<file path="src/rtl/uart_tx_cfg.sv">
// uart_tx_cfg: parametrised UART transmitter with valid/ready input, run-time parity and
// stop-bit selection, per-frame done pulse and line-break generation.
//
// Parameters:
//   DATA_BITS   data bits per frame (5..9)
//   OVERSAMPLE  b_tick pulses per bit period (4..32)
// Ports:
//   clk          system clock, rising edge
//   rst          synchronous active-high reset
//   b_tick       one-clk pulse at OVERSAMPLE x baud rate
//   tx_valid     frame offered on tx_data
//   tx_data      frame payload, sent LSB first
//   parity_mode  00 none, 01 even, 10 odd, 11 mark
//   stop2        0 = one stop bit, 1 = two stop bits
//   brk          line-break request, honoured only while idle
//   tx_ready     combinational: idle and no break requested
//   tx_busy      registered: high while a frame is in flight
//   tx_done      registered one-cycle pulse at end of frame
//   tx           registered serial line, idle high
module uart_tx_cfg #(
  parameter int unsigned DATA_BITS  = 8,
  parameter int unsigned OVERSAMPLE = 16
) (
  input  logic                 clk,
  input  logic                 rst,
  input  logic                 b_tick,
  input  logic                 tx_valid,
  input  logic [DATA_BITS-1:0] tx_data,
  input  logic [1:0]           parity_mode,
  input  logic                 stop2,
  input  logic                 brk,
  output logic                 tx_ready,
  output logic                 tx_busy,
  output logic                 tx_done,
  output logic                 tx
);

  localparam int unsigned TickW = $clog2(OVERSAMPLE);
  localparam int unsigned BitW  = $clog2(DATA_BITS + 1);

  localparam logic [TickW-1:0] TickLast = TickW'(OVERSAMPLE - 1);
  localparam logic [BitW-1:0]  BitLast  = BitW'(DATA_BITS - 1);

  localparam logic [1:0] ParNone = 2'b00;
  localparam logic [1:0] ParEven = 2'b01;
  localparam logic [1:0] ParOdd  = 2'b10;

  typedef enum logic [2:0] {
    StIdle,
    StStart,
    StData,
    StParity,
    StStop
  } state_e;

  state_e               state_q, state_d;
  logic [TickW-1:0]     tick_cnt_q, tick_cnt_d;
  logic [BitW-1:0]      bit_cnt_q, bit_cnt_d;

  // Frame registers, loaded on accept and held for the whole frame.
  logic [DATA_BITS-1:0] shift_q, shift_d;
  logic [1:0]           par_mode_q, par_mode_d;
  logic                 par_bit_q, par_bit_d;
  logic                 stop2_q, stop2_d;

  logic                 tx_q, tx_d;
  logic                 busy_q, busy_d;
  logic                 done_q, done_d;

  logic                 accept;
  logic                 bit_end;
  logic                 par_new;

  assign tx_ready = (state_q == StIdle) && !brk;
  assign accept   = tx_valid && tx_ready;

  // Only ticks inside a bit period count; the accept-cycle tick is seen while still idle.
  assign bit_end  = b_tick && (state_q != StIdle) && (tick_cnt_q == TickLast);

  // Parity of the incoming payload, resolved once at accept time.
  always_comb begin
    par_new = 1'b0;
    unique case (parity_mode)
      ParNone: par_new = 1'b0;
      ParEven: par_new = ^tx_data;
      ParOdd:  par_new = ~(^tx_data);
      default: par_new = 1'b1;
    endcase
  end

  // Next-state logic.
  always_comb begin
    state_d    = state_q;
    tick_cnt_d = tick_cnt_q;
    bit_cnt_d  = bit_cnt_q;
    shift_d    = shift_q;
    par_mode_d = par_mode_q;
    par_bit_d  = par_bit_q;
    stop2_d    = stop2_q;
    done_d     = 1'b0;

    if (state_q != StIdle && b_tick) begin
      tick_cnt_d = bit_end ? '0 : tick_cnt_q + 1'b1;
    end

    unique case (state_q)
      StIdle: begin
        tick_cnt_d = '0;
        bit_cnt_d  = '0;
        if (accept) begin
          state_d    = StStart;
          shift_d    = tx_data;
          par_mode_d = parity_mode;
          par_bit_d  = par_new;
          stop2_d    = stop2;
        end
      end
      StStart: begin
        if (bit_end) begin
          state_d   = StData;
          bit_cnt_d = '0;
        end
      end
      StData: begin
        if (bit_end) begin
          shift_d = shift_q >> 1;
          if (bit_cnt_q == BitLast) begin
            bit_cnt_d = '0;
            state_d   = (par_mode_q != ParNone) ? StParity : StStop;
          end else begin
            bit_cnt_d = bit_cnt_q + 1'b1;
          end
        end
      end
      StParity: begin
        if (bit_end) begin
          state_d   = StStop;
          bit_cnt_d = '0;
        end
      end
      StStop: begin
        if (bit_end) begin
          // bit_cnt distinguishes the first of two stop bits from the last.
          if (stop2_q && (bit_cnt_q == '0)) begin
            bit_cnt_d = BitW'(1);
          end else begin
            state_d   = StIdle;
            bit_cnt_d = '0;
            done_d    = 1'b1;
          end
        end
      end
      default: begin
        state_d = StIdle;
      end
    endcase
  end

  // Line level follows the current state, so tx trails each state change by one clk.
  always_comb begin
    tx_d = 1'b1;
    unique case (state_q)
      StIdle:   tx_d = !brk;
      StStart:  tx_d = 1'b0;
      StData:   tx_d = shift_q[0];
      StParity: tx_d = par_bit_q;
      StStop:   tx_d = 1'b1;
      default:  tx_d = 1'b1;
    endcase
  end

  // Busy rises the cycle after accept and falls on the same edge as the return to idle.
  assign busy_d = (state_q != StIdle) && (state_d != StIdle);

  always_ff @(posedge clk) begin
    if (rst) begin
      state_q    <= StIdle;
      tick_cnt_q <= '0;
      bit_cnt_q  <= '0;
      shift_q    <= '0;
      par_mode_q <= '0;
      par_bit_q  <= 1'b0;
      stop2_q    <= 1'b0;
      tx_q       <= 1'b1;
      busy_q     <= 1'b0;
      done_q     <= 1'b0;
    end else begin
      state_q    <= state_d;
      tick_cnt_q <= tick_cnt_d;
      bit_cnt_q  <= bit_cnt_d;
      shift_q    <= shift_d;
      par_mode_q <= par_mode_d;
      par_bit_q  <= par_bit_d;
      stop2_q    <= stop2_d;
      tx_q       <= tx_d;
      busy_q     <= busy_d;
      done_q     <= done_d;
    end
  end

  assign tx      = tx_q;
  assign tx_busy = busy_q;
  assign tx_done = done_q;

endmodule

</file>
<file path="config.mk">
export PLATFORM = ihp-sg13g2
export DESIGN_NAME = uart_tx_cfg
export DESIGN_NICKNAME = d
export VERILOG_FILES = /design/src/rtl/uart_tx_cfg.sv
export SDC_FILE = /design/constraint.sdc
export NUM_CORES = 1
export LEC_CHECK = 0
export BUFFER_PORTS_ARGS = -buffer_cell sg13g2_buf_2
export CAP_MARGIN = 5
export CORE_MARGIN = 30
export CORE_UTILIZATION = 42
export CTS_BUF_LIST = sg13g2_buf_4
export DETAILED_ROUTE_END_ITERATION = 10
export GPL_ROUTABILITY_DRIVEN = 0
export MAX_ROUTING_LAYER = Metal4
export PLACE_DENSITY = 0.75
export SLEW_MARGIN = 40
export SYNTH_ARGS = -nofsm -noshare
export SYNTH_HDL_FRONTEND = slang
export SYNTH_SLANG_ARGS = --single-unit
</file>
<file path="constraint.sdc">
create_clock -name clk -period 1.3 [get_ports clk]
set_clock_uncertainty 0.2 [all_clocks]
set_input_delay 0 -clock clk [delete_from_list [all_inputs] [get_ports clk]]
set_output_delay 0 -clock clk [all_outputs]
set_load 0.02 [all_outputs]
</file>
==> PnR_summary.wiki, run 1 <==
{| class="wikitable"
! Metric !! Value
|-
| Clock Power Share || 0.200
|-
| Source-to-sink clock delay at the later pin of the worst-skew pair || 0.20 ns
|-
| Worst Reg-to-Reg Cells || 6
|-
| Clock-pin slew of the registers on the worst-case setup and hold paths || 0.05 ns
|-
| Ranking of synthesized cells by area || dfrbpq_1 (48%), nor2_1 (7.2%), mux2_1 (5.5%)
|-
| Proportion of layout cells with a drive suffix above 1 || 0.217
|-
| Part of the cycle the worst path needs || 0.984
|-
| I/O pin count || 20
|-
| Die outline width || 139 um
|-
| Area growth syn-to-layout || 34.3%
|-
| Standby leakage power || between 150 and 200 nW
|-
| Required time at the worst-slack endpoint || 1.18 ns
|-
| Worst setup path category || register to register
|-
| Final setup fails || 0
|-
| Cell count after placement || 212
|-
| Status || complete, but fails checks
|-
| Largest net degree at the start of global routing || 9
|-
| Global-route wire length before repair || 8340 um
|-
| Ant. Diodes || 0
|-
| NumNets Final || 256
|-
| CTS Buffer Depth || 2
|-
| Switching power total || about 0.28 mW
|-
| Post-synthesis area per instance || 16.9 um2
|-
| Per-cell via count in the routed design || between 5 and 6
|-
| Total global routing track utilization || 0.0525
|-
| Metal4 wirelength from detailed routing || 170 um
|-
| Register area share after synthesis || 0.484
|-
| Overall power after layout || 1.63 mW
|-
| Proportion of netlist area held by the largest area contributor || 0.484
|-
| Setup crit end kind || register
|-
| CP arrival || 1.15 ns
|-
| Number of well taps || 0
|-
| Max IR drop VDD || 3.68 mV
|-
| Remaining Overflow, GRT || 0
|-
| Cell depth of the worst hold path || 5
|-
| Post-route non-filler standard cell count || 240
|-
| Metal3 wirelength from detailed routing || 2090 um
|-
| Wl on Metal2 || 2900 um
|-
| Number of max-cap violations || 0
|-
| Num CTS Buffers || 5
|-
| Number of clock sinks || 26
|-
| Vias in the first global route || 1,411
|-
| First-pass iteration count of the detailed router || 4
|-
| CTS HTree Levels || 2
|-
| Routed wire length per instance || between 20 and 25 um
|-
| Routed Wire Length || 5160 um
|-
| Failing checks || hold timing
|-
| Total negative slack || 0 ns
|-
| Library cell used as clock root buffer || buf_4
|-
| Unrepaired setup endpoints after global routing || yes
|-
| Final routed DRC violation total || 0
|-
| Time the final worst path needs with I/O delays and setup || 1.28 ns
|-
| # port buffers || 19
|-
| Overall die height || ~140 um
|-
| Final-report max-slew violation count || 0
|-
| Cell area power density || ~460 nW/um2
|-
| Hold Crit Class || input pin to register
|-
| Gate power share || 0.110
|-
| Worst-margin pin slew || 0.269 ns
|-
| Post-route worst hold slack || -0.0373 ns
|-
| Core Area || 5950 um2
|-
| Yosys warning total || 1
|-
| Violation count after the first detailed-route iteration || 50
|-
| Post-route ant nets || 0
|-
| Worst slew margin || 0.893
|-
| Pins over their fanout limit || 0
|-
| HPWL after DPL || 3650 um
|-
| Flops & latches, synth || 26
|-
| Achievable frequency || roughly 0.78 GHz
|-
| Share of power burned in registers || 0.690
|-
| Synth top cells by count || dfrbpq_1 (26), nor2_1 (26), a21oi_1 (12), nand2_1 (12), xnor2_1 (9)
|-
| Synth Cell Area || between 2000 and 3000 um2
|-
| Site Rows || 20
|-
| FF-to-FF End || bit_cnt_q[0]$_SDFFE_PP0P_
|-
| Number of distinct standard cells referenced by the synthesized netlist || 30
|-
| Internal power || between 1 and 1.5 mW
|-
| Antenna violations before repair || 0
|-
| Synthesized instance count || 156
|-
| Final core utilization || 0.594
|-
| Worst flop-to-flop path startpoint || tick_cnt_q[2]$_SDFFE_PP0P_
|-
| Reg-to-reg slack, setup || around 0.021 ns
|-
| Startpoint types || register
|-
| Initial core utilization || 0.442
|-
| Cell type with the largest total area after synthesis || dfrbpq_1
|-
| TritonCTS clock tree || built
|-
| Net switching fraction of the power || 0.169
|-
| HP Start || b_tick
|-
| Die Area || 19,400 um2
|-
| Top FF cell, synth || dfrbpq_1
|-
| Hold Fails Final Rpt || 2
|-
| Uppermost signal routing layer after detailed routing || Metal4
|-
| Endpoint of the worst hold-timing path || bit_cnt_q[1]$_SDFFE_PP0P_
|-
| Count of vias placed by the detailed router || 1,299
|-
| Max Fanout on Critical Path || 3
|}
## cells by family (layout without fill, tap and decap cells)
logic type | Yosys count | after routing | share of synthesized area
muxes | 8 | 8 | 0.0552
and+or+nand+nor | 84 | 84 | 0.310
xor gates and xnor gates | 11 | 11 | 0.0607
DFF | 26 | 26 | 0.484
buffers and inverters | 9 | 68 | 0.0248
other | 1 | 26 | 0.00276
AOI/OAI and AO/OA | 17 | 17 | 0.0621
## critical path, cell delays in order (launching register included)
cell	delay, ns
dfrbpq_2	0.21
nand4_1	0.17
buf_1	0.12
o21ai_1	0.14
a21o_1	0.17
nand2b_1	0.08
a21oi_2	0.06
## state kept, by name, indices dropped and copies added (netlist names)
register and count:
tx_done 1, shift_q 8, tx_busy 1, tx 1, tick_cnt_q 4, bit_cnt_q 4
stop2_q 1, state_q 3, par_mode_q 2, par_bit_q 1
## worst max-delay path by stage
| stage | startpoint | endpoint | slack, ns | cells after the start |
|---|---|---|---|---|
| CTS | tick_cnt_q[2]$_SDFFE_PP0P_ | shift_q[0]$_SDFFE_PP0P_ | 0.01 | 5 |
| global route | tick_cnt_q[0]$_SDFFE_PP0P_ | bit_cnt_q[0]$_SDFFE_PP0P_ | -0.07 | 6 |
| floorplan | tick_cnt_q[1]$_SDFFE_PP0P_ | shift_q[0]$_SDFFE_PP0P_ | 0.11 | 5 |
| global placement | state_q[0]$_SDFF_PP0_ | shift_q[4]$_SDFFE_PP0P_ | 0.07 | 6 |
| finish | tick_cnt_q[2]$_SDFFE_PP0P_ | bit_cnt_q[0]$_SDFFE_PP0P_ | 0.02 | 6 |
| detailed placement | tick_cnt_q[1]$_SDFFE_PP0P_ | shift_q[0]$_SDFFE_PP0P_ | 0.06 | 5 |
## cell usage in the layout, fill, tap and decap left out, types with 2 or more instances in the layout
cell type      count
tiehi             26
nor2_1            24
dfrbpq_1          21
buf_2             21
buf_1             18
dlygate4sd3_1     17
nand2_1           11
a21oi_1            9
xnor2_1            9
mux2_1             8
nor3_2             8
nand2b_1           6
buf_4              6
nor3_1             5
nor4_1             5
inv_1              5
dfrbpq_2           5
or2_1              4
nand3_1            3
o21ai_1            3
a21oi_2            3
nor4_2             3
nor2_2             3
nand2b_2           2
nand4_1            2
nand3b_1           2
xor2_1             2
## repair_timing
item,in CTS,in global routing
gates resized for setup,0,17
endpoints found under the setup margin,0,15
setup buffers,0,5
hold buffers,19,0
endpoints found under the hold margin,25,0
## power groups by stage
stage	registers, mW	clock network (mW)	logic (mW)
CTS	1.12	0.336	0.172
detailed placement	1.14	0	0.141
global route	1.13	0.362	0.196
global placement	1.14	0	0.137
floorplan	1.13	0	0.0946
finish	1.13	0.326	0.179
## routing by layer
| metal | up-vias | GRT usage |
|---|---|---|
| Metal1 | 700 | - |
| Metal2 | 574 | 0.0955 |
| Metal3 | 25 | 0.0582 |
| Metal4 | 0 | 0.00232 |
| Metal5 | - | - |
## layout make-up
cell class	instances	area [um2]
sequential	26	1280
tie	26	189
timing repair buffer	58	628
clock buffer	5	72.6
fill	338	2420
multi-input combinational	120	1340
inverter	3	16.3
clock inverter	2	10.9
## stage by stage
stage,worst slack [ns],cell area (um2),hold WS [ns]
4_1_cts,0.0127,3470,-0.0355
3_5_place_dp,0.0590,3080,-0.0350
5_1_grt,-0.0686,3530,0.00648
2_1_floorplan,0.112,2810,-0.139
6_report,0.0210,3530,-0.0373
3_3_place_gp,0.0737,3080,-0.0320
Note: power is estimated with default switching activity, not from simulation.
==> run 2: changes to the inputs <==
==> constraint.sdc (replaced) <==
create_clock -name clk -period 1.3 [get_ports clk]
set_clock_uncertainty 0.2 [all_clocks]
set_input_delay 0.39 -clock clk [delete_from_list [all_inputs] [get_ports clk]]
set_output_delay 0.39 -clock clk [all_outputs]
set_load 0.02 [all_outputs]
==> PnR_summary.wiki, run 2 (same netlist as run 1, synthesis figures left out) <==
{| class="wikitable"
! Metric !! Value
|-
| Max IR drop VDD || roughly 4 mV
|-
| Num CTS Buffers || 5
|-
| Largest net degree at the start of global routing || 9
|-
| I/O pin count || 20
|-
| Cell family contributing the most delay on the critical path || simple AND/OR/NAND/NOR gates
|-
| Overall die height || ~140 um
|-
| Required time at the worst-slack endpoint || 0.71 ns
|-
| Final setup fails || 9
|-
| CTS HTree Levels || 2
|-
| Number of max-cap violations || 0
|-
| Vias in the first global route || 1,303
|-
| Clock-pin slew of the registers on the worst-case setup and hold paths || 0.05 ns
|-
| Final routed DRC violation total || 0
|-
| Library cell used as clock root buffer || buf_4
|-
| Failing checks || setup timing
|-
| Pins over their fanout limit || 0
|-
| Wl on Metal2 || 2560 um
|-
| Per-cell via count in the routed design || 5.29
|-
| Ant. Diodes || 0
|-
| Count of vias placed by the detailed router || 1,270
|-
| Combined buffer and inverter count along the critical path || 1
|-
| Reg-to-reg slack, setup || -0.01 ns
|-
| Routed Wire Length || around 4800 um
|-
| Site Rows || 20
|-
| Worst setup path category || register to output port
|-
| Flip-flop count of the largest register after layout || 8
|-
| Area growth syn-to-layout || 33.5%
|-
| Source-to-sink clock delay at the later pin of the worst-skew pair || 0.20 ns
|-
| Leading cell types in the layout, fill and taps excluded || tiehi (26), buf_1 (26), buf_2 (25)
|-
| Hold Crit Class || register to register
|-
| Critical-path cell with the highest stage delay || dfrbpq_2
|-
| Metal4 wirelength from detailed routing || 109 um
|-
| Post-layout worst setup margin || -0.0631 ns
|-
| Part of the cycle the worst path needs || 1.05
|-
| Number of well taps || 0
|-
| Post-route worst hold slack || 0.110 ns
|-
| CTS Buffer Depth || 2
|-
| Setup crit end kind || output port
|-
| TritonCTS clock tree || built
|-
| Initial core utilization || 0.442
|-
| Largest incremental delay on the critical path || 0.19 ns
|-
| Biggest registers after layout || shift_q: 8 flops, bit_cnt_q: 4 flops, tick_cnt_q: 4 flops
|-
| Number of hold buffers added after CTS || 0
|-
| Status || complete, but fails checks
|-
| Unrepaired setup endpoints after global routing || yes
|-
| Post-route ant nets || 0
|-
| Achievable frequency || 0.734 GHz
|-
| Violation count after the first detailed-route iteration || 51
|-
| Remaining Overflow, GRT || 0
|-
| Number of clock sinks || 26
|-
| Max Fanout on Critical Path || 2
|-
| Cell-by-cell listing of the critical path || nor3_2 -> nor2b_2 -> buf_8
|-
| Proportion of layout cells with a drive suffix above 1 || 0.283
|-
| Startpoint types || register
|-
| First-pass iteration count of the detailed router || 4
|-
| Antenna violations before repair || 0
|-
| Die outline width || 139 um
|-
| CP arrival || 0.77 ns
|-
| Standby leakage power || roughly 170 nW
|-
| NumNets Final || 256
|-
| Routed wire length per instance || approximately 20 um
|-
| Metal3 wirelength from detailed routing || 2100 um
|-
| Worst-margin pin slew || 0.248 ns
|-
| Die Area || around 19,000 um2
|-
| Global-route wire length before repair || 7640 um
|-
| Time the final worst path needs with I/O delays and setup || ~1.4 ns
|-
| Core Area || 5950 um2
|-
| Final-report max-slew violation count || 0
|-
| # port buffers || 19
|-
| Hold Fails Final Rpt || 0
|-
| Worst slew margin || 0.901
|-
| Cell area power density || 460 nW/um2
|-
| Total global routing track utilization || 0.0472
|-
| Final core utilization || 0.590
|-
| HPWL after DPL || 3590 um
|-
| Biggest register || shift_q
|-
| Uppermost signal routing layer after detailed routing || Metal4
|}
==> run 2: final timing paths <==
path / to / startpoint / cells past startpoint
setup / recovery: tx_ready / state_q[1]$_SDFF_PP0_ / 3
hold / removal: stop2_q$_SDFFE_PP0P_ / stop2_q$_SDFFE_PP0P_ / 2
setup reg to reg: shift_q[4]$_SDFFE_PP0P_ / state_q[0]$_SDFF_PP0_ / 8
hold reg to reg: stop2_q$_SDFFE_PP0P_ / stop2_q$_SDFFE_PP0P_ / 2
==> run 2: power by group <==
part | total, mW | switching [mW] | internal, mW
Sequential | 1.12 | 0.00951 | 1.11
Clock | 0.318 | 0.171 | 0.147
Combinational | 0.177 | 0.0850 | 0.0918
Total | 1.62 | 0.266 | 1.35
==> run 2: through the flow <==
| step | total power [mW] | area [um2] | setup TNS (ns) | instances | setup slack, ns |
|---|---|---|---|---|---|
| 3_5_place_dp | 1.28 | 3190 | -3.09 | 226 | -0.229 |
| 4_1_cts | 1.61 | 3350 | -0.127 | 238 | -0.0357 |
| 5_1_grt | 1.67 | 3510 | -0.857 | 240 | -0.103 |
| 3_3_place_gp | 1.28 | 3190 | -2.67 | 226 | -0.219 |
| 6_report | 1.62 | 3510 | -0.239 | 240 | -0.0631 |
| 2_1_floorplan | 1.23 | 2820 | -0.352 | 181 | -0.0477 |
==> run 2: worst reg2reg max path, stage delays in order, from the launching register on <==
cell      delay [ns]
dfrbpq_2        0.20
buf_1           0.15
nor4_2          0.18
buf_2           0.12
buf_2           0.08
nor2_2          0.05
buf_8           0.10
nor2_2          0.07
nor3_2          0.04
==> run 2: cell type report <==
type	count	area (um2)
fillers	317	2440
clock inverters	2	10.9
inverters	3	16.3
multi-input cells	120	1360
tie cells	26	189
flip-flops and latches	26	1280
clock buffers	5	72.6
repair buffers	58	584
==> run 2: what timing repair did <==
action,in CTS,in global routing
gates cloned,0,0
setup buffers,5,3
hold endpoints to repair,0,0
pin swaps,6,20
gates resized for setup,6,24
endpoints found under the setup margin,3,18
==> run 2: per-layer routing <==
layer	vias to the layer above	GRT usage
Metal5	-	-
Metal4	0	0
Metal3	29	0.0558
Metal2	538	0.0834
Metal1	703	-
==> run 3: changes to the inputs <==
Settings changed: CORE_ASPECT_RATIO from default to 1.5, SETUP_SLACK_MARGIN from default to 0.2, TNS_END_PERCENT from default to 50.
==> PnR_summary.wiki, run 3 (same netlist as run 1, synthesis figures left out) <==
{| class="wikitable"
! Metric !! Value
|-
| HPWL after DPL || between 3000 and 4000 um
|-
| Flip-flop count of the largest register after layout || 8
|-
| Standby leakage power || 166 nW
|-
| Leading cell types in the layout, fill and taps excluded || buf_1 (35), buf_2 (27), tiehi (26)
|-
| Initial core utilization || 0.433
|-
| Setup crit end kind || output port
|-
| Count of vias placed by the detailed router || 1,350
|-
| Max Fanout on Critical Path || 2
|-
| Site Rows || 25
|-
| Number of max-cap violations || 0
|-
| CTS Buffer Depth || 2
|-
| Status || complete, but fails checks
|-
| Global-route wire length before repair || 8040 um
|-
| Post-layout worst setup margin || -0.0192 ns
|-
| Post-Layout Inst Area || 3750 um2
|-
| First-pass iteration count of the detailed router || 4
|-
| Required time at the worst-slack endpoint || 0.71 ns
|-
| Cell area power density || 436 nW/um2
|-
| Proportion of layout cells with a drive suffix above 1 || 0.314
|-
| Biggest registers after layout || shift_q: 8 flops, bit_cnt_q: 4 flops, tick_cnt_q: 4 flops
|-
| Hold Crit Class || register to register
|-
| Total negative slack || -0.0192 ns
|-
| Leading cell type in the layout, fill and taps excluded || buf_1
|-
| Routed wire length per instance || 20.8 um
|-
| Die Area || 19,600 um2
|-
| I/O pin count || 20
|-
| Total global routing track utilization || 0.0512
|-
| Vias in the first global route || 1,323
|-
| Area growth syn-to-layout || 42.6%
|-
| Biggest register || shift_q
|-
| Pins over their fanout limit || 0
|-
| Library cell used as clock root buffer || buf_4
|-
| Clock-pin slew of the registers on the worst-case setup and hold paths || 0.05 ns
|-
| Number of clock sinks || 26
|-
| Part of the cycle the worst path needs || 1.01
|-
| Unrepaired setup endpoints after global routing || yes
|-
| Post-route ant nets || 0
|-
| NumNets Final || 271
|-
| Routed Wire Length || ~5300 um
|-
| Hold Fails Final Rpt || 0
|-
| Final-report max-slew violation count || 0
|-
| Largest net degree at the start of global routing || 9
|-
| Violation count after the first detailed-route iteration || 57
|-
| Failing checks || setup timing
|-
| Time the final worst path needs with I/O delays and setup || 1.32 ns
|-
| Per-cell via count in the routed design || 5.29
|-
| Worst setup path category || register to output port
|-
| Final core utilization || 0.617
|-
| Cell-by-cell listing of the critical path || nor3_2 -> nor2b_2 -> buf_8
|-
| CTS HTree Levels || 2
|-
| Critical-path cell with the highest stage delay || dfrbpq_2
|-
| Final routed DRC violation total || 0
|-
| Final setup fails || 1
|-
| Source-to-sink clock delay at the later pin of the worst-skew pair || 0.20 ns
|-
| Number of well taps || 0
|-
| Post-route worst hold slack || roughly 0.11 ns
|-
| Worst slew margin || 0.911
|-
| TritonCTS clock tree || built
|-
| Ant. Diodes || 0
|-
| Cell Area, Placed || 3230 um2
|-
| # port buffers || 19
|-
| Num CTS Buffers || 5
|-
| Largest incremental delay on the critical path || 0.20 ns
|-
| Achievable frequency || 0.758 GHz
|-
| Worst-margin pin slew || around 0.22 ns
|-
| Core Area || a little over 6000 um2
|-
| Remaining Overflow, GRT || 0
|-
| Overall die height || 157 um
|-
| CP arrival || 0.73 ns
|-
| Startpoint types || register
|-
| Antenna violations before repair || 0
|-
| Die outline width || approximately 120 um
|-
| Max IR drop VDD || 2.36 mV
|}
[run 3: changes by cell type in the layout (fill, tap and decap cells not counted), sizes merged]
cell / delta
buf: +15
[run 3: through the flow]
stage / instances / setup slack, ns / power [mW]
6_report: 255 / -0.0192 / 1.64
3_3_place_gp: 229 / -0.239 / 1.28
4_1_cts: 246 / -0.00779 / 1.62
3_5_place_dp: 229 / -0.242 / 1.29
5_1_grt: 255 / -0.0687 / 1.69
2_1_floorplan: 181 / -0.0477 / 1.23
[run 3: final timing paths]
| path | startpoint | to | slack [ns] | cells after the start |
|---|---|---|---|---|
| setup / recovery | state_q[2]$_SDFF_PP0_ | tx_ready | -0.02 | 3 |
| hold / removal | shift_q[7]$_SDFFE_PP0P_ | shift_q[7]$_SDFFE_PP0P_ | 0.11 | 2 |
| setup reg to reg | state_q[2]$_SDFF_PP0_ | bit_cnt_q[2]$_SDFFE_PP0P_ | 0.03 | 6 |
| hold reg to reg | shift_q[7]$_SDFFE_PP0P_ | shift_q[7]$_SDFFE_PP0P_ | 0.11 | 2 |
[run 3: worst max-delay path: cells and delay by family, from the launching register on]
kind | cells | cell delay [ns]
AND/OR/NAND/NOR | 2 | 0.25
flip-flops | 1 | 0.20
buffers and inverters | 1 | 0.09
[run 3: where the power goes]
part / internal [mW] / switching (mW) / total (mW)
registers: 1.11 / 0.0116 / 1.12
logic: 0.102 / 0.0893 / 0.191
clock network: 0.147 / 0.173 / 0.320
total: 1.36 / 0.274 / 1.64
[run 3: timing repair]
action | CTS | global route
setup buffers | 10 | 9
hold buffers | 0 | 0
endpoints found under the setup margin | 22 | 24
pin swaps | 18 | 22
gates resized for setup | 21 | 25
gates cloned | 0 | 0
[run 3: layer usage]
metal | wire length, um | global-route usage | up-vias
Metal1 | - | - | 730
Metal5 | 0 | - | -
Metal3 | 2060 | 0.0515 | 26
Metal4 | 122 | 0 | 0
Metal2 | 3130 | 0.102 | 594
[run 3: final cells by class]
type                    count  area (um2)
clock buffers               5        72.6
clock inverters             2        10.9
fillers                   330        2330
inverters                   3        16.3
multi-input cells         120        1420
flip-flops and latches     26        1280
tie cells                  26         189
repair buffers             73         762
